## src/rtl/fifo_ctrl_pkg.sv

```systemverilog
// Shared definitions for the FIFO controller: FSM state encoding and the
// RAM geometry defaults used by fifo_ctrl, memoria and the benches.
package fifo_ctrl_pkg;

    localparam int RAM_WIDTH_DEF = 10;
    localparam int RAM_DEPTH_DEF = 8;
    localparam int ADDR_SIZE_DEF = 3;

    typedef enum logic [2:0] {
        ST_RESET  = 3'd0,
        ST_INIT   = 3'd1,
        ST_IDLE   = 3'd2,
        ST_ACTIVE = 3'd3,
        ST_ERROR  = 3'd4
    } state_t;

endpackage

```

## src/rtl/fifo_flags.sv

```systemverilog
// Combinational flag decode from the occupancy count and latched thresholds.
// Ports:
//   count                 occupancy, ADDR_SIZE+1 bits
//   af_th / ae_th         latched almost-full / almost-empty thresholds
//   full / empty          count == RAM_DEPTH / count == 0
//   almost_full           count >= af_th (never while empty)
//   almost_empty          count <= ae_th
module fifo_flags
    import fifo_ctrl_pkg::*;
#(
    parameter int RAM_DEPTH = RAM_DEPTH_DEF,
    parameter int ADDR_SIZE = ADDR_SIZE_DEF
) (
    input  logic [ADDR_SIZE:0] count,
    input  logic [ADDR_SIZE:0] af_th,
    input  logic [ADDR_SIZE:0] ae_th,
    output logic               full,
    output logic               empty,
    output logic               almost_full,
    output logic               almost_empty
);

    always_comb begin
        full         = (count == (ADDR_SIZE+1)'(RAM_DEPTH));
        empty        = (count == '0);
        // Thresholds reset to 0; an empty FIFO is never reported as almost
        // full, which keeps almost_full low out of reset.
        almost_full  = !empty && (count >= af_th);
        almost_empty = (count <= ae_th);
    end

endmodule

```

## src/rtl/fifo_ctrl.sv

```systemverilog
// FIFO control stage in front of the memoria RAM. Converts push/pop into
// memory write/read enables and addresses, forwards read data with a valid
// strobe, keeps the occupancy count and status flags, detects over/underflow.
// Ports:
//   clk, rst (async, active-low), init (flush + latch thresholds)
//   almost_full_th / almost_empty_th   thresholds, latched in INIT
//   push, push_data, pop               request handshake
//   pop_data, pop_valid                read data (registered RAM, 1-cycle)
//   mem_*                              memoria write/read port
//   full, empty, almost_full, almost_empty, error (sticky)
//   fifo_count                         occupancy, only with FIFO_COUNT_EN
// Optional feature macro: FIFO_COUNT_EN
module fifo_ctrl
    import fifo_ctrl_pkg::*;
#(
    parameter int RAM_WIDTH = RAM_WIDTH_DEF,
    parameter int RAM_DEPTH = RAM_DEPTH_DEF,
    parameter int ADDR_SIZE = ADDR_SIZE_DEF
) (
    input  logic                 clk,
    input  logic                 rst,
    input  logic                 init,
    input  logic [ADDR_SIZE:0]   almost_full_th,
    input  logic [ADDR_SIZE:0]   almost_empty_th,
    input  logic                 push,
    input  logic [RAM_WIDTH-1:0] push_data,
    input  logic                 pop,
    output logic [RAM_WIDTH-1:0] pop_data,
    output logic                 pop_valid,
    output logic [RAM_WIDTH-1:0] mem_data_in,
    output logic                 mem_wr_enb,
    output logic [ADDR_SIZE-1:0] mem_wr_addr,
    output logic                 mem_rd_enb,
    output logic [ADDR_SIZE-1:0] mem_rd_addr,
    input  logic [RAM_WIDTH-1:0] mem_data_out,
    output logic                 full,
    output logic                 empty,
    output logic                 almost_full,
    output logic                 almost_empty,
    output logic                 error
`ifdef FIFO_COUNT_EN
    ,
    output logic [ADDR_SIZE:0]   fifo_count
`endif
);

    state_t               state, state_nxt;
    logic [ADDR_SIZE-1:0] wr_ptr, rd_ptr;
    logic [ADDR_SIZE:0]   count, af_th, ae_th;
    logic                 running, push_ok, pop_ok, overflow, underflow;

    // Requests are only honoured in IDLE/ACTIVE, and init overrides them.
    always_comb begin
        running   = ((state == ST_IDLE) || (state == ST_ACTIVE)) && !init;
        underflow = running && pop && empty;
        overflow  = running && push && full && !pop;
        pop_ok    = running && pop && !empty;
        // An underflowing cycle accepts neither side.
        push_ok   = running && push && !underflow && (!full || pop_ok);
    end

    always_comb begin
        state_nxt = state;
        unique case (state)
            ST_RESET: state_nxt = ST_INIT;
            ST_INIT:  if (!init) state_nxt = ST_IDLE;
            ST_IDLE, ST_ACTIVE: begin
                if (init)
                    state_nxt = ST_INIT;
                else if (overflow || underflow)
                    state_nxt = ST_ERROR;
                else if (state == ST_IDLE && push_ok)
                    state_nxt = ST_ACTIVE;
                else if (state == ST_ACTIVE && pop_ok && !push_ok && count == 1)
                    state_nxt = ST_IDLE;
            end
            ST_ERROR: if (init) state_nxt = ST_INIT;
            default:  state_nxt = ST_RESET;
        endcase
    end

    always_ff @(posedge clk or negedge rst) begin
        if (!rst) begin
            state     <= ST_RESET;
            wr_ptr    <= '0;
            rd_ptr    <= '0;
            count     <= '0;
            af_th     <= '0;
            ae_th     <= '0;
            pop_valid <= 1'b0;
            error     <= 1'b0;
        end else begin
            state     <= state_nxt;
            pop_valid <= pop_ok;
            if (state == ST_INIT) begin
                wr_ptr <= '0;
                rd_ptr <= '0;
                count  <= '0;
                af_th  <= almost_full_th;
                ae_th  <= almost_empty_th;
                error  <= 1'b0;
            end else begin
                // Depth is a power of two, so pointers wrap naturally.
                if (push_ok) wr_ptr <= wr_ptr + 1'b1;
                if (pop_ok)  rd_ptr <= rd_ptr + 1'b1;
                if (push_ok && !pop_ok)      count <= count + 1'b1;
                else if (pop_ok && !push_ok) count <= count - 1'b1;
                if (overflow || underflow) error <= 1'b1;
            end
        end
    end

    assign mem_data_in = push_data;
    assign mem_wr_enb  = push_ok;
    assign mem_wr_addr = wr_ptr;
    assign mem_rd_enb  = pop_ok;
    assign mem_rd_addr = rd_ptr;
    assign pop_data    = mem_data_out;

`ifdef FIFO_COUNT_EN
    assign fifo_count = count;
`endif

    fifo_flags #(
        .RAM_DEPTH (RAM_DEPTH),
        .ADDR_SIZE (ADDR_SIZE)
    ) u_flags (
        .count        (count),
        .af_th        (af_th),
        .ae_th        (ae_th),
        .full         (full),
        .empty        (empty),
        .almost_full  (almost_full),
        .almost_empty (almost_empty)
    );

endmodule

```

## config.mk

```make
export PLATFORM = asap7
export DESIGN_NAME = fifo_ctrl
export DESIGN_NICKNAME = d
export VERILOG_FILES = /design/src/rtl/fifo_ctrl_pkg.sv /design/src/rtl/fifo_flags.sv /design/src/rtl/fifo_ctrl.sv
export SDC_FILE = /design/constraint.sdc
export NUM_CORES = 1
export LEC_CHECK = 0
export ABC_CLOCK_PERIOD_IN_PS = 250
export BUFFER_PORTS_ARGS = -buffer_cell BUFx2_ASAP7_75t_R
export CAP_MARGIN = 20
export CORE_ASPECT_RATIO = 1.2
export CORE_MARGIN = 1
export CORE_UTILIZATION = 46
export CORNER = TC
export CTS_CLUSTER_SIZE = 24
export DETAILED_ROUTE_END_ITERATION = 10
export GPL_TIMING_DRIVEN = 0
export PLACE_DENSITY_LB_ADDON = 0.25
export RECOVER_POWER = 50
export SYNTH_ARGS = -nofsm -noshare
export SYNTH_HDL_FRONTEND = slang
export SYNTH_SLANG_ARGS = --single-unit
export TNS_END_PERCENT = 20
```

## constraint.sdc

```tcl
# times in ps, capacitances in fF
create_clock -name clk -period 250 [get_ports clk]
set_input_delay 50 -clock clk [delete_from_list [all_inputs] [get_ports clk]]
set_output_delay 50 -clock clk [all_outputs]
set_load 1 [all_outputs]
```

### Word level (Yosys, flattened, before mapping)

Index checks and enable logic that the tools add are counted.

| operators by class | value |
|---|---|
| $add $sub $neg | 4 |
| order comparisons | 2 |
| eq/ne operators | 9 |
| muxes and demuxes | 16 |
| reduce and logical (&&, ||, !) cells | 34 |

Operators by type and width:

| operator | count |
|---|---|
| $mux W3 | 10 |
| $logic_and A1 B1 Y1 | 16 |
| $mux W4 | 3 |
| $pmux W3 S4 | 1 |
| $logic_not A1 Y1 | 7 |
| $add A3 B1 Y3 const B | 2 |
| $eq A3 B2 Y1 const B | 2 |
| $reduce_bool A2 Y1 | 3 |
| $ne A5 B5 Y1 const B | 1 |
| $add A4 B1 Y4 const B | 1 |
| $eq A4 B1 Y1 const B | 1 |
| $eq A4 B4 Y1 const B | 1 |
| $ge A4 B4 Y1 | 1 |
| $le A4 B4 Y1 | 1 |
| $logic_not A4 Y1 | 1 |
| $ne A2 B2 Y1 const B | 2 |
| $sub A4 B1 Y4 const B | 1 |
| $eq A3 B1 Y1 const B | 1 |
| $eq A3 B3 Y1 const B | 1 |
| $logic_not A3 Y1 | 1 |
| $logic_or A1 B1 Y1 | 3 |
| $reduce_and A3 Y1 | 1 |
| $reduce_bool A3 Y1 | 1 |
| $mux W1 | 2 |
| $reduce_or A2 Y1 | 1 |

| word-level totals | value |
|---|---|
| register bits | 23 |
| input bits | 33 |
| output and inout bits | 34 |

### Depth between registers and ports, before layout

Gate-level depths: netlist of run 1.

| depth | value |
|---|---|
| depth after elaboration | 16 |
| gate-level depth with buffers | 6 |

### Modules after synthesis

Synthesis of run 1 repeated with hierarchy kept, for this count alone.

| second synthesis, totals | value |
|---|---|
| cell total of the unflattened synthesis | 175 |
| area total of the unflattened synthesis | 21.768 um^2 |

By module, submodules not included:

| module | times used | cells an instance | area an instance (um^2) | sequential area each (um^2) |
|---|---|---|---|---|
| fifo_ctrl | 1 | 158 | 20.193 | 8.719 |
| fifo_flags | 1 | 17 | 1.575 | 0.000 |

### Worst setup path after synthesis of run 1

No wires, ideal clock.

| timing | value |
|---|---|
| path kind | register to register |
| start point | register state[2] |
| end point | register count[1] |
| setup time | 27.6 ps |
| arrival | 226.0 ps |
| data required time | 222.4 ps |
| setup slack | -3.6 ps |
| cell stages (with the launch flop) | 6 |
| buffers on the path | 0 |
| period minus slack after synthesis | 253.6 ps |
| cells stage by stage | DFFASRHQNx1 -> INVx1 -> OR5x1 -> AND2x2 -> OR4x1 -> NAND3x1 |

| on the way | value |
|---|---|
| longest elaborated chain between the ends | 11 |
| elaborated cells on any way between the ends | 20 |
| classes of those cells | eq/ne (3); mux (2); reduce/logical (15) |

Ends and longest elaborated chain:

| item | line | source |
|---|---|---|
| start, declared | fifo_ctrl.sv:47 | `state_t state, state_nxt;` |
| start signal, assigned | fifo_ctrl.sv:93 | `state <= state_nxt;` |
| $eq A3 B2 Y1 | fifo_ctrl.sv:54 | `running = ((state == ST_IDLE) \|\| (state == ST_ACTIVE)) && !init;` |
| $logic_or A1 B1 Y1 | fifo_ctrl.sv:54 |  |
| $logic_and A1 B1 Y1 | fifo_ctrl.sv:54 |  |
| $logic_and A1 B1 Y1 | fifo_ctrl.sv:55, fifo_ctrl.sv:57 |  |
| $logic_and A1 B1 Y1 | fifo_ctrl.sv:55 | `underflow = running && pop && empty;` |
| $logic_not A1 Y1 | fifo_ctrl.sv:59 | `push_ok = running && push && !underflow && (!full \|\| pop_ok);` |
| $logic_and A1 B1 Y1 (2 in a row) | fifo_ctrl.sv:59 |  |
| $logic_and A1 B1 Y1 / $logic_not A1 Y1 (equally long branches) | fifo_ctrl.sv:106, fifo_ctrl.sv:107 |  |
| $mux W4 / $logic_and A1 B1 Y1 (equally long branches) | fifo_ctrl.sv:106, fifo_ctrl.sv:107 |  |
| $mux W4 / $reduce_bool A3 Y1 (equally long branches) | n/a |  |
| end signal, assigned | fifo_ctrl.sv:106 | `if (push_ok && !pop_ok) count <= count + 1'b1;` |
| end signal, assigned | fifo_ctrl.sv:107 | `else if (pop_ok && !push_ok) count <= count - 1'b1;` |
| end, declared | fifo_ctrl.sv:49 | `logic [ADDR_SIZE:0] count, af_th, ae_th;` |

Several ways; a longest one is shown, not always the timed one.
A chain may end at the register's enable or synchronous reset.

### Worst setup path after layout of run 1

| timing | value |
|---|---|
| start point | register count[1] |
| end point | output mem_rd_enb |

| on the way | value |
|---|---|
| longest elaborated chain between the ends | 3 |

Ends and longest elaborated chain:

| item | line | source |
|---|---|---|
| $logic_not A4 Y1 | fifo_flags.sv:25 | `empty = (count == '0);` |
| $logic_not A1 Y1 | fifo_ctrl.sv:57 | `pop_ok = running && pop && !empty;` |
| $logic_and A1 B1 Y1 | fifo_ctrl.sv:57 |  |
| end, declared | fifo_ctrl.sv:33 | `output logic mem_rd_enb,` |

Every way passes these cells.

==> results of run 1 <==
final timing paths:
check                                      from                          to  slack, ps  cells past startpoint
hold reg to reg               error$_DFFE_PN0P_           error$_DFFE_PN0P_         70                      2
min in group clk              almost_full_th[3]        af_th[3]$_DFFE_PN0P_         13                      2
hold / removal                              rst        ae_th[3]$_DFFE_PN0P_          6                      1
setup / recovery           count[1]$_DFFE_PN0P_                  mem_rd_enb        -64                      5
max in group asynchronous                   rst        state[2]$_DFFE_PN0P_        217                      1
setup reg to reg           count[1]$_DFFE_PN0P_  mem_rd_addr[2]$_DFFE_PN0P_        -37                      7
flip-flops by register name, summed over array words and instances, names as in the netlist:
name and flops:
ae_th 4, af_th 4, count 4, mem_wr_addr 3, mem_rd_addr 3, state 3, error 1, pop_valid 1
Yosys cell counts (all sizes together):
cell type   n
AND2       11
AND3       10
AND4        2
AND5        2
AO21       13
AO22        1
AO221       3
AOI21       3
AOI22       1
BUF        28
DFFASRHQN  23
INV        26
MAJ         3
NAND2      12
NAND3       2
NOR2        7
OA21        7
OA211       3
OA22        1
OAI21       3
OAI22       1
OR2         3
OR3         7
OR4         4
OR5         2
TIEHI       1
XNOR2       2
layout make-up:
class | instances | area (sq um) | share of cell area
clock buffer | 3 | 0.219 | 0.00719
clock inverter | 1 | 0.0875 | 0.00288
tie | 23 | 1.01 | 0.0331
sequential | 23 | 8.72 | 0.287
buffer | 28 | 2.25 | 0.0739
inverter | 26 | 1.22 | 0.0403
timing repair buffer | 58 | 4.65 | 0.153
tap | 56 | 1.63 | 0.0537
multi-input combinational | 103 | 10.6 | 0.349
power by group through the flow:
stage / Clock, mW / Combinational, mW / Sequential (mW)
finish: 0.0510 / 0.343 / 0.169
global route: 0.0543 / 0.359 / 0.171
CTS: 0.0517 / 0.324 / 0.168
detailed placement: 0 / 0.287 / 0.173
global placement: 0 / 0.287 / 0.173
floorplan: 0 / 0.238 / 0.169
per-stage QoR:
stage,total power [mW],utilization,cell area (sq um),TNS (ps),std cells
after CTS,0.543,0.617,29.7,-394,314
after floorplan,0.408,-,23.7,-2.60,203
after global placement,0.460,0.594,28.6,-106,304
after global routing,0.584,0.631,30.4,-547,321
after detailed placement,0.461,0.594,28.6,-96.1,304
final,0.563,0.631,30.4,-422,321
worst max-delay path, stage by stage (launching register included):
cell and delay [ps]:
DFFASRHQNx1 73, BUFx6f 28, AND4x2 19, OR5x1 55
INVx1 18, BUFx3 20
layer usage:
| metal | up-vias | wire [um] | share of wire | track usage |
|---|---|---|---|---|
| M4 | 35 | 57 | 0.12 | 0.0308 |
| M6 | 0 | 0 | 0 | 0 |
| M5 | 0 | 29 | 0.059 | 0.0368 |
| M3 | 126 | 229 | 0.47 | 0.131 |
| M2 | 1003 | 171 | 0.35 | 0.159 |
| M1 | 724 | - | - | - |
| M7 | - | 0 | 0 | 0 |
repair_timing:
item                       CTS  global route
gates resized for setup     12             4
setup buffers                6             6
setup endpoints to repair   20            21
gates cloned                 0             1
pin swaps                    6             7
kinds of logic after synthesis:
logic type | count (synthesis) | synth area share
flip-flops | 23 | 0.383
AND/OR/NAND/NOR | 62 | 0.263
adder cells (fa/ha/maj) | 3 | 0.0173
buffers and inverters | 54 | 0.148
AO/OA/AOI/OAI | 36 | 0.172
XOR/XNOR | 2 | 0.0147
other | 1 | 0.00192
==> impl_metrics.tcl, run 1 <==
set metrics [dict create \
    startpoint_type "flip-flop" \
    slew_violations 0 \
    gr-total-overflow 0 \
    place_hpwl_um 366 \
    critical_path_required_ps 200 \
    ys_ff_latch 23 \
    worst_pin_slew_ps 104 \
    root_buffer "BUFx2" \
    synthCells 181 \
    drv_cap 0 \
    finalNetCount 299 \
    setup_slack_ps -64.3 \
    synth_warnings 1 \
    violations "negative setup slack" \
    grt_setup_unrepaired "yes" \
    power.share.clock 0.091 \
    yosysSeqAreaShare 0.383 \
    power_density_nw_per_um2 18500 \
    gp_routability_congestion 0.514 \
    drive_gt1_frac 0.468 \
    finalSetupViolations 15 \
    hold_path_class "input pin to async pin" \
    switchingPower_mw 0.229 \
    die_area_sq_um 81.7 \
    period_share 1.26 \
    final_cell_mix "BUFx2, INVx1, DFFASRHQNx1, TIEHIx1, BUFx3" \
    fp.dieW_um 8.42 \
    insertion_delay_ps 50 \
    clk_path_buf_depth 2 \
    cts_htree_levels 1 \
    routedWlPerCell_um 1.52 \
    start_util 0.472 \
    critPathMaxFanout 5 \
    critical_path.endpoint_type "output port" \
    synth_largest_area_cell "DFFASRHQNx1" \
    arrival_ps 264 \
    clock-sinks 23 \
    skew_ps 4.53 \
    numCtsBuffers 3 \
    num_rows 28 \
    final_antenna_net_count 0 \
    max_freq_mhz 3180 \
    area_delta_synth_final_pct 33.7 \
    seq_power_share 0.300 \
    cts_tree "done" \
    synthTopCellsByArea "DFFASRHQNx1, BUFx2, AO21x1, INVx1, NAND2x1" \
    pre_cts_ws_ps -26.7 \
    p_int_mw 0.334 \
    core_sq_um 48.2 \
    initialDrtViolationCount 27 \
    first_global_vias 1733 \
    vdd_drop_max_uv 4460 \
    avgSynthCellArea_sq_um 0.126 \
    fillers 299 \
    layout_commonest_cell "BUFx2" \
    drc_errors 0 \
    synth_top_area_share 0.383 \
    path_class "flip-flop to output port" \
    status "finished, violations left" \
    drt_pre_antenna_iters 2 \
    cts_hold_buf 0 \
    io_pins 67 \
    grt_start_max_net_pins 24 \
    track_usage 0.0720 \
    fin_crit_ps 314 \
    grt_pass1_wl_um 754 \
    die_y_um 9.70 \
    p_leak_nw 24.8 \
    finalHoldViolCount 0 \
    io_buffers 45 \
    swShare 0.407 \
    wl_um 488 \
    holdWs_ps 5.67 \
    netlist_area_sq_um 22.7 \
    drt-vias-per-instance 5.88 \
    diodes 0 \
    clk_pin_slew_worst_paths_ps 43 \
    slew_headroom 0.675 \
    comb_power_share 0.610 \
    num_vias 1888 \
    synth_cell_type_count 33 \
]
No activity file was read; power rests on OpenSTA's default activity.
==> run 2, diff against run 1 <==
--- a/config.mk
+++ b/config.mk
@@ -10,7 +10,7 @@
 export CAP_MARGIN = 20
 export CORE_ASPECT_RATIO = 1.2
 export CORE_MARGIN = 1
-export CORE_UTILIZATION = 46
+export CORE_UTILIZATION = 30
 export CORNER = TC
 export CTS_CLUSTER_SIZE = 24
 export DETAILED_ROUTE_END_ITERATION = 10
==> run 2 against run 1 <==
Against the previous run: final area up 2.2%; worst setup slack gained 6.2 ps; critical endpoint is now almost_empty; critical path depth rose by 2; the flow still finishes with violations (negative setup slack).
==> impl_metrics.tcl, run 2 (synthesized netlist as in run 1, its figures left out) <==
set metrics [dict create \
    die_area_sq_um 115 \
    drt_pre_antenna_iters 4 \
    power_mw 0.572 \
    m4_usage 0.0256 \
    period_share 1.23 \
    finalNetCount 301 \
    fin_crit_ps 308 \
    drc_errors 0 \
    diodes 0 \
    pre_cts_ws_ps -27.3 \
    gr-usage-m3 0.103 \
    clk_path_buf_depth 2 \
    clk_pin_slew_worst_paths_ps 45 \
    cts_htree_levels 1 \
    start_util 0.305 \
    vdd_drop_max_uv 4090 \
    drive_gt1_frac 0.476 \
    grt_busiest_layer "M2" \
    skew_ps 5.06 \
    grtUsagem2 0.116 \
    final_cell_mix "BUFx2, INVx1, DFFASRHQNx1, TIEHIx1, BUFx3" \
    fillers 420 \
    num_vias 1855 \
    max_freq_mhz 3250 \
    status "finished, violations left" \
    first_global_vias 1800 \
    p_leak_nw 25.4 \
    grt_pass1_wl_um 807 \
    critical_path_required_ps 200 \
    path_class "flip-flop to output port" \
    holdWs_ps 3.45 \
    initialDrtViolationCount 40 \
    die_y_um 11.5 \
    critPathMaxStageDelay_ps 68 \
    routedWlPerCell_um 1.53 \
    drt-vias-per-instance 5.50 \
    arrival_ps 258 \
    fp.dieW_um 9.95 \
    finalHoldViolCount 0 \
    gp_routability_congestion 0.534 \
    slew_headroom 0.674 \
    num_rows 35 \
    track_usage 0.0543 \
    setup_slack_ps -58.0 \
    power_density_nw_per_um2 18400 \
    core_sq_um 74.5 \
    finalSetupViolations 14 \
    critPathMaxFanout 5 \
    cts_tree "done" \
    setup_tns_ps -474 \
    grt_start_max_net_pins 24 \
    place_hpwl_um 386 \
    crit_chain "BUFx6f -> INVx5 -> NAND2x2 -> MAJx2 -> MAJx2 -> MAJx2 -> BUFx3" \
    final_antenna_net_count 0 \
    gr-total-overflow 0 \
    root_buffer "BUFx2" \
    hold_path_class "input pin to async pin" \
    slew_violations 0 \
    top_regs "ae_th (4), af_th (4), count (4)" \
    area_delta_synth_final_pct 36.5 \
    path_common_cell "MAJx2" \
    startpoint_type "flip-flop" \
    wl_um 515 \
    io_pins 67 \
    insertion_delay_ps 51 \
    violations "negative setup slack" \
    critical_path.endpoint_type "output port" \
    numCtsBuffers 3 \
    clock-sinks 23 \
    layout_commonest_cell "BUFx2" \
    grt_setup_unrepaired "yes" \
    drv_cap 0 \
    cts_hold_buf 0 \
    cp_slowest_cell "DFFASRHQNx1" \
    worst_pin_slew_ps 104 \
    finish.utilization 0.417 \
    io_buffers 45 \
]
run 2: path summary, 6_finish.rpt:
kind,depth (start not counted),start,slack [ps],end
max,7,count[0]$_DFFE_PN0P_,-58,almost_empty
min reg2reg,2,error$_DFFE_PN0P_,69,error$_DFFE_PN0P_
max in group asynchronous,1,rst,217,state[1]$_DFFE_PN0P_
min,1,rst,3,count[3]$_DFFE_PN0P_
min in group clk,2,almost_full_th[3],10,af_th[3]$_DFFE_PN0P_
max reg2reg,8,count[0]$_DFFE_PN0P_,-41,count[2]$_DFFE_PN0P_
run 2: report_power, final:
part	switching, mW	total [mW]	internal (mW)	leakage [nW]
clock network	0.0378	0.0523	0.0146	0.307
logic	0.167	0.350	0.183	21.4
registers	0.0302	0.169	0.139	3.63
total	0.235	0.572	0.337	25.4
run 2: repair_timing:
action / in CTS / in global routing
setup endpoints to repair: 20 / 22
setup buffers: 13 / 2
pin swaps: 9 / 4
gates resized for setup: 13 / 4
run 2: metal layers:
metal	vias to the layer above	routed length, um
M5	0	28
M2	973	184
M6	0	0
M3	122	238
M7	-	0
M1	729	-
M4	31	64
run 2: layout make-up:
cell class / count / area [sq um] / area share
multi-input cells: 103 / 10.7 / 0.344
flip-flops and latches: 23 / 8.72 / 0.281
repair buffers: 60 / 4.78 / 0.154
plain buffers: 28 / 2.29 / 0.0737
well taps: 70 / 2.04 / 0.0657
inverters: 26 / 1.24 / 0.0399
tie cells: 23 / 1.01 / 0.0324
clock buffers: 3 / 0.219 / 0.00704
clock inverters: 1 / 0.0875 / 0.00282
run 2: through the flow:
step           area, sq um  instances
2_1_floorplan         23.7        203
6_report              31.1        337
3_5_place_dp          29.0        318
3_3_place_gp          29.0        318
5_1_grt               31.1        337
4_1_cts               30.7        335
run 2: worst max-delay path: cells and delay by family (launching register included):
kind	cells	cell delay, ps
adder cells (fa/ha/maj)	3	77
flip-flops	1	68
buffers and inverters	3	53
AND/OR/NAND/NOR	1	8
